**config.mk**
```make
export PLATFORM = ihp-sg13g2
export DESIGN_NAME = io_display_driver_flat
export DESIGN_NICKNAME = d
export VERILOG_FILES = /design/src/rtl/io_display_pkg.sv /design/src/rtl/io_display_driver_if.sv /design/src/rtl/io_display_driver_bin2bcd_seq.sv /design/src/rtl/io_display_driver.sv /design/src/flat_wrapper.sv
export SDC_FILE = /design/constraint.sdc
export NUM_CORES = 1
export LEC_CHECK = 0
export CORE_ASPECT_RATIO = 0.8
export CORE_MARGIN = 20
export CORE_UTILIZATION = 60
export CTS_CLUSTER_SIZE = 6
export DETAILED_ROUTE_END_ITERATION = 16
export DONT_BUFFER_PORTS = 1
export GPL_TIMING_DRIVEN = 0
export PLACE_DENSITY = 0.79
export SLEW_MARGIN = 15
export SYNTH_ARGS = -nofsm -noshare
export SYNTH_HDL_FRONTEND = slang
export SYNTH_HIERARCHICAL = 1
export SYNTH_SLANG_ARGS = --single-unit
export TNS_END_PERCENT = 5
```
**constraint.sdc**
```tcl
create_clock -name clock -period 1.8 [get_ports clock]
set_input_delay 0.09 -clock clock [delete_from_list [all_inputs] [get_ports clock]]
set_output_delay 0.09 -clock clock [all_outputs]
set_load 0.01 [all_outputs]
```
**src/rtl/io_display_pkg.sv**
```systemverilog
//------------------------------------------------------------------------------
// io_display_pkg : converter states, sizes and 7-segment codes.  Rev 1.0
//------------------------------------------------------------------------------
`default_nettype none

package io_display_pkg;

  typedef enum logic [1:0] {
    IDLE  = 2'd0,
    LOAD  = 2'd1,
    SHIFT = 2'd2,
    DONE  = 2'd3
  } conv_state_t;

  localparam int BCD_DIGITS = 10;
  localparam int NUM_CH     = 3;

  // Active-low {g,f,e,d,c,b,a}
  localparam logic [6:0] SEG_0     = 7'h40;
  localparam logic [6:0] SEG_1     = 7'h79;
  localparam logic [6:0] SEG_2     = 7'h24;
  localparam logic [6:0] SEG_3     = 7'h30;
  localparam logic [6:0] SEG_4     = 7'h19;
  localparam logic [6:0] SEG_5     = 7'h12;
  localparam logic [6:0] SEG_6     = 7'h02;
  localparam logic [6:0] SEG_7     = 7'h78;
  localparam logic [6:0] SEG_8     = 7'h00;
  localparam logic [6:0] SEG_9     = 7'h10;
  localparam logic [6:0] SEG_BLANK = 7'h7F;

  function automatic logic [6:0] seg_decode(input logic [3:0] i_digit);
    logic [6:0] r_code;
    case (i_digit)
      4'd0:    r_code = SEG_0;
      4'd1:    r_code = SEG_1;
      4'd2:    r_code = SEG_2;
      4'd3:    r_code = SEG_3;
      4'd4:    r_code = SEG_4;
      4'd5:    r_code = SEG_5;
      4'd6:    r_code = SEG_6;
      4'd7:    r_code = SEG_7;
      4'd8:    r_code = SEG_8;
      4'd9:    r_code = SEG_9;
      default: r_code = SEG_BLANK;
    endcase
    return r_code;
  endfunction

endpackage

`default_nettype wire

```
**src/rtl/io_display_driver_if.sv**
```systemverilog
//------------------------------------------------------------------------------
// io_display_driver_if : channel words, select and display pins.  Rev 1.0
//------------------------------------------------------------------------------
`default_nettype none

interface io_display_driver_if;
  logic [31:0] in1;
  logic [31:0] in2;
  logic [31:0] in3;
  logic [1:0]  sel;
  logic [6:0]  seg;
  logic [7:0]  an;
  logic        dp;
  logic        busy;
  logic        ovf;

  modport master (output in1, in2, in3, sel, input seg, an, dp, busy, ovf);
  modport slave  (input in1, in2, in3, sel, output seg, an, dp, busy, ovf);
endinterface

`default_nettype wire

```
**src/rtl/io_display_driver_bin2bcd_seq.sv**
```systemverilog
//------------------------------------------------------------------------------
// bin2bcd_seq : 32-bit sequential double-dabble, IDLE/LOAD/SHIFT/DONE. Rev 1.0
//------------------------------------------------------------------------------
`default_nettype none

module bin2bcd_seq
  import io_display_pkg::*;
(
  input  wire logic        clock,
  input  wire logic        resetn,
  input  wire logic        i_start,
  input  wire logic [31:0] i_bin,
  output logic             o_busy,
  output logic             o_done,
  output logic [39:0]      o_bcd
);

  conv_state_t r_state;
  logic [31:0] r_bin;
  logic [39:0] r_bcd;
  logic [4:0]  r_cnt;
  logic [39:0] w_adj;
  logic        w_unused;

  always_comb begin
    w_adj = r_bcd;
    for (int k = 0; k < BCD_DIGITS; k++) begin
      if (r_bcd[4*k +: 4] >= 4'd5)
        w_adj[4*k +: 4] = r_bcd[4*k +: 4] + 4'd3;
    end
  end

  // The top digit of a 32-bit value never exceeds 4, so its carry-out is dead.
  assign w_unused = w_adj[39];

  always_ff @(posedge clock or negedge resetn) begin
    if (!resetn) begin
      r_state <= IDLE;
      r_bin   <= '0;
      r_bcd   <= '0;
      r_cnt   <= '0;
    end else begin
      case (r_state)
        IDLE: if (i_start) r_state <= LOAD;
        LOAD: begin
          r_bin   <= i_bin;
          r_bcd   <= '0;
          r_cnt   <= '0;
          r_state <= SHIFT;
        end
        SHIFT: begin
          {r_bcd, r_bin} <= {w_adj[38:0], r_bin, 1'b0};
          r_cnt          <= r_cnt + 5'd1;
          if (r_cnt == 5'd31) r_state <= DONE;
        end
        DONE:    r_state <= IDLE;
        default: r_state <= IDLE;
      endcase
    end
  end

  assign o_busy = (r_state != IDLE);
  assign o_done = (r_state == DONE);
  assign o_bcd  = r_bcd;

endmodule

`default_nettype wire

```
**src/rtl/io_display_driver.sv**
```systemverilog
//------------------------------------------------------------------------------
// io_display_driver : 3-channel BCD refresh + 8-digit 7-seg scan.  Rev 1.0
// Optional leading-zero blanking with `define IO_DISP_BLANK_EN.
//------------------------------------------------------------------------------
`default_nettype none

module io_display_driver
  import io_display_pkg::*;
#(
  parameter int SCAN_DIV   = 50000,
  parameter int NUM_DIGITS = 8
)(
  input  wire logic          clock,
  input  wire logic          resetn,
  io_display_driver_if.slave disp
);

  localparam int DIV_W = (SCAN_DIV > 2) ? $clog2(SCAN_DIV) : 1;
  localparam int IDX_W = $clog2(NUM_DIGITS);

  logic [1:0]       r_ptr;
  logic [39:0]      r_bcd_buf [NUM_CH];
  logic [DIV_W-1:0] r_div;
  logic [IDX_W-1:0] r_idx;

  logic [31:0] w_bin;
  logic [39:0] w_bcd;
  logic        w_done;
  logic        w_busy;
  logic [39:0] w_sel_buf;
  logic        w_off;
  logic [3:0]  w_digit;
  logic        w_ovf;
  logic        w_blank;

  always_comb begin
    case (r_ptr)
      2'd1:    w_bin = disp.in2;
      2'd2:    w_bin = disp.in3;
      default: w_bin = disp.in1;
    endcase
  end

  bin2bcd_seq u_conv (
    .clock   (clock),
    .resetn  (resetn),
    .i_start (1'b1),
    .i_bin   (w_bin),
    .o_busy  (w_busy),
    .o_done  (w_done),
    .o_bcd   (w_bcd)
  );

  assign disp.busy = w_busy;

  always_ff @(posedge clock or negedge resetn) begin
    if (!resetn) begin
      r_ptr <= 2'd0;
      for (int ch = 0; ch < NUM_CH; ch++) r_bcd_buf[ch] <= '0;
    end else if (w_done) begin
      for (int ch = 0; ch < NUM_CH; ch++)
        if (r_ptr == 2'(ch)) r_bcd_buf[ch] <= w_bcd;
      r_ptr <= (r_ptr == 2'(NUM_CH - 1)) ? 2'd0 : r_ptr + 2'd1;
    end
  end

  always_ff @(posedge clock or negedge resetn) begin
    if (!resetn) begin
      r_div <= '0;
      r_idx <= '0;
    end else if (r_div == DIV_W'(SCAN_DIV - 1)) begin
      r_div <= '0;
      r_idx <= (r_idx == IDX_W'(NUM_DIGITS - 1)) ? '0 : r_idx + 1'b1;
    end else begin
      r_div <= r_div + 1'b1;
    end
  end

  always_comb begin
    case (disp.sel)
      2'd0:    w_sel_buf = r_bcd_buf[0];
      2'd1:    w_sel_buf = r_bcd_buf[1];
      2'd2:    w_sel_buf = r_bcd_buf[2];
      default: w_sel_buf = '0;
    endcase
  end

  assign w_off   = (disp.sel == 2'd3);
  assign w_digit = w_sel_buf[{r_idx, 2'b00} +: 4];
  assign w_ovf   = !w_off && (w_sel_buf[39:32] != 8'd0);

`ifdef IO_DISP_BLANK_EN
  // Blank when this digit and every digit above it on the display is zero.
  always_comb begin
    w_blank = (r_idx != '0);
    for (int k = 0; k < NUM_DIGITS; k++) begin
      if (IDX_W'(k) >= r_idx && w_sel_buf[4*k +: 4] != 4'd0)
        w_blank = 1'b0;
    end
  end
`else
  assign w_blank = 1'b0;
`endif

  always_ff @(posedge clock or negedge resetn) begin
    if (!resetn) begin
      disp.an  <= 8'hFF;
      disp.seg <= SEG_BLANK;
      disp.dp  <= 1'b1;
      disp.ovf <= 1'b0;
    end else if (w_off) begin
      disp.an  <= 8'hFF;
      disp.seg <= SEG_BLANK;
      disp.dp  <= 1'b1;
      disp.ovf <= 1'b0;
    end else begin
      disp.an  <= ~(8'h01 << r_idx);
      disp.seg <= w_blank ? SEG_BLANK : seg_decode(w_digit);
      disp.dp  <= !((r_idx == IDX_W'(NUM_DIGITS - 1)) && w_ovf);
      disp.ovf <= w_ovf;
    end
  end

endmodule

`default_nettype wire

```
**src/flat_wrapper.sv**
```systemverilog
// flat-port wrapper written by rule: the top's interface ports become plain ports
module io_display_driver_flat import io_display_pkg::*;
#(
  parameter int SCAN_DIV   = 50000,
  parameter int NUM_DIGITS = 8
)
  (clock, resetn, disp_in1, disp_in2, disp_in3, disp_sel, disp_seg, disp_an, disp_dp, disp_busy, disp_ovf);
  io_display_driver_if disp_i ();
  input  wire logic clock;
  input  wire logic resetn;
  input wire logic [$bits(disp_i.in1)-1:0] disp_in1;
  input wire logic [$bits(disp_i.in2)-1:0] disp_in2;
  input wire logic [$bits(disp_i.in3)-1:0] disp_in3;
  input wire logic [$bits(disp_i.sel)-1:0] disp_sel;
  output wire logic [$bits(disp_i.seg)-1:0] disp_seg;
  output wire logic [$bits(disp_i.an)-1:0] disp_an;
  output wire logic [$bits(disp_i.dp)-1:0] disp_dp;
  output wire logic [$bits(disp_i.busy)-1:0] disp_busy;
  output wire logic [$bits(disp_i.ovf)-1:0] disp_ovf;
  assign disp_i.in1 = disp_in1;
  assign disp_i.in2 = disp_in2;
  assign disp_i.in3 = disp_in3;
  assign disp_i.sel = disp_sel;
  assign disp_seg = disp_i.seg;
  assign disp_an = disp_i.an;
  assign disp_dp = disp_i.dp;
  assign disp_busy = disp_i.busy;
  assign disp_ovf = disp_i.ovf;
  io_display_driver #(.SCAN_DIV(SCAN_DIV), .NUM_DIGITS(NUM_DIGITS)) u_core (.clock(clock), .resetn(resetn), .disp(disp_i));
endmodule
```
==> reports/qor.csv <==
metric,value,unit
Mapped Area,23650,um^2
worst r2r src,u_core/u_conv/r_state[0]$_DFFE_PN0P_,
vias in the first global route,10569,
Die Wd,262.0,um
vias after detailed routing,10437,
global-route wire length before repair,76800,um
Max H-tree Level,3,
fin crit share,96.60,%
Yosys warnings,5,
Worst setup EP type,flip-flop,
Final Util,69.01,%
DRC,0,
CTS Sinks,237,
GR Util All Layers,11.44,%
Gate Count Post-Synth,1282,
WHS,-0.06061,ns
tap cells,0,
RePlAce Congestion,0.5307,
floorplan row count,46,
worst path required time,1.99,ns
maxcap violations,0,
setup tns final,0,ns
Tightest Pin Transition,0.3267,ns
Power Total,22.04,mW
RSZ-0062 raised after global routing,yes,
Die Y,217.6,um
post-route ant nets,0,
fmax,575.1,MHz
most frequent cells in the layout,"dfrbpq_1 (237), mux2_1 (190), o21ai_1 (184)",
vias per cell,7.268,
worst rel slew slack,86.97,%
Core ar.,38560,um^2
pwr dens,828.2,nW/um^2
area fraction in compound gates after synthesis,13.57,%
Peak VDD IR,22.21,mV
multiplexer area fraction after synthesis,14.82,%
first-pass iteration count of the detailed router,4,
Nets,1537,
P_leak,961.0,nW
CTS tree,done,
"Hold Vio Cnt, Final",35,
critical path class,input pin to flip-flop,
Final Cell Area,26610,um^2
Iteration-0 DRC Markers,766,
total clock buffers created by CTS,49,
failing checks,hold timing,
post-placement cell area,24380,um^2
CTS root buffer,buf_8,
Layout area overhead,12.50,%
fin. max-slew vios,0,
post-synthesis register bit count,237,
largest net degree at the start of global routing,238,
Metal4 wire len,2293,um
crit path time final,1.739,ns
endpoints failing setup,0,
Worst Skew,0.008490,ns
DPL Wire Length,37600,um
Metal2 wire length,24390,um
Hold Crit Class,input pin to async pin,
r2r endpoint,u_core/r_bcd_buf[113]$_DFFE_PN0P_,
Die ar.,57010,um^2
fraction of layout cells with a size suffix above 1,12.67,%
pins over their fanout limit,0,
Worst R2R Path Depth,11,
xor/xnor cell area share of the yosys netlist,1.043,%
Crit path arrival time,1.93,ns
Port Buffer Count,0,
Unique masters post-synth,44,
Metal3 wire len,24070,um
initial antenna violation count,0,
reg2reg setup slack,0.08,ns
"leading cell type in the layout, fill and taps excluded",dfrbpq_1,
Fillers,1669,
outcome,"finished, violations left",
I/O pins,118,
crit-path max FO,8,
"Net Count, Synth",1382,
Post-Syn Area per Cell,18.45,um^2
clk buf depth,3,
largest family of logic cells by synthesized area,multiplexers,
simple-gate share of the synthesized area,13.81,%
sequential share of the synthesized area,49.09,%
wire per inst,35.38,um
total routed wirelength,50810,um
total grt overflow,0,
"CTS clk-pin slew, worst paths",0.02,ns
Initial Util,61.34,%
crit start category,input pin,
"Clk Latency, worst-skew pair",0.30,ns
Ant. Diodes,0,
## through the flow
| stage | cells | setup slack (ns) | hold slack [ns] |
|---|---|---|---|
| 2_1_floorplan | 1282 | 0.4399 | 0.1870 |
| 3_3_place_gp | 1282 | 0.06250 | 0.2661 |
| 3_5_place_dp | 1382 | -0.7937 | 0.2666 |
| 4_1_cts | 1432 | 0.006633 | 0.001953 |
| 5_1_grt | 1436 | -0.01067 | 0.05397 |
| 6_report | 1436 | 0.06115 | -0.06061 |
## layout make-up
class	count	area, um^2	area share (%)
buffer	110	1597	6.000
clock buffer	50	2050	7.704
inverter	38	226.8	0.8523
multi-input combinational	896	10260	38.57
sequential	237	11610	43.63
tie	1	7.258	0.02727
timing repair buffer	104	856.4	3.218
## sequential cells by signal, indices dropped and copies added (netlist names)
signal                 cells
u_core/u_conv/o_bcd       40
u_core/r_bcd_buf         120
u_core/r_div              16
u_core/u_conv/r_cnt        5
u_core/u_conv/r_bin       32
u_core/disp.an             8
u_core/r_idx               3
u_core/disp.ovf            1
u_core/disp.dp             1
u_core/disp.seg            7
u_core/r_ptr               2
u_core/u_conv/r_state      2
## cells by family (layout without fill, tap and decap cells)
group,after synthesis,in the layout
other cells,1,1
simple gates,361,361
mux,192,192
buf+inv,148,302
compound gates,326,326
xor+xnor,17,17
flops,237,237
## worst max path at each step
stage | start | to | slack (ns) | cells after the start
2_1_floorplan | u_core/u_conv/r_state[0]$_DFFE_PN0P_ | u_core/r_bcd_buf[103]$_DFFE_PN0P_ | 0.44 | 9
3_3_place_gp | u_core/u_conv/r_state[0]$_DFFE_PN0P_ | u_core/r_bcd_buf[89]$_DFFE_PN0P_ | 0.06 | 9
3_5_place_dp | disp_sel[0] | u_core/disp.seg[1]$_DFF_PN1_ | -0.79 | 15
4_1_cts | u_core/r_idx[1]$_DFFE_PN0P_ | u_core/disp.seg[4]$_DFF_PN1_ | 0.007 | 12
5_1_grt | u_core/r_idx[1]$_DFFE_PN0P_ | u_core/disp.seg[3]$_DFF_PN1_ | -0.01 | 12
6_report | disp_sel[0] | u_core/disp.seg[3]$_DFF_PN1_ | 0.06 | 15
## per-layer routing
| layer | vias to the layer above | part of all wire [%] | GRT usage, % |
|---|---|---|---|
| Metal1 | 5044 | - | - |
| Metal2 | 4995 | 48 | 26.59 |
| Metal3 | 394 | 47 | 19.65 |
| Metal4 | 4 | 4.5 | 0.2499 |
| Metal5 | - | 0.10 | 0 |
## where the power goes
part	switching [mW]	internal, mW
sequential	0.865	9.75
combinational	3.31	2.85
clock	1.65	3.62
## cells in the mapped netlist (all sizes together)
cell	n	area, um^2
or3	4	56.25
and3	5	63.50
and4	3	43.55
tiehi	1	7.258
xnor2	10	145.2
nor2	89	653.2
nor2b	14	130.6
or2	31	283.0
and2	10	90.72
a21o	2	25.40
nand2	24	174.2
a221oi	34	493.5
mux4	1	38.10
nand3b	2	25.40
or4	6	94.35
nand4	5	54.43
o21ai	184	1669
mux2	191	3467
nor3	24	239.5
nand2b	80	725.8
inv	38	221.4
dfrbpq	237	11610
a21oi	84	783.8
nor4	16	196.0
nand3	48	435.5
xor2	7	101.6
buf	110	1586
a22oi	22	238.7
## worst max-delay path, stage by stage
cell and delay [ns]:
buf_16 0.06, buf_4 0.10, nor2b_2 0.10, buf_8 0.08, buf_4 0.11, buf_16 0.09, buf_4 0.11, buf_16 0.09
buf_2 0.13, a221oi_1 0.19, or3_2 0.15, nand3_1 0.16, a221oi_1 0.28, o21ai_1 0.10, and3_1 0.09
## timing repair
action / 4_1_cts / 5_1_grt
resized for setup: 20 / 22
pin swaps: 1 / 8
setup buffers: 0 / 2
hold buffers: 0 / 1
endpoints found under the setup margin: 63 / 81
hold endpoints to repair: 0 / 2
No activity file was read; power rests on OpenSTA's default activity.
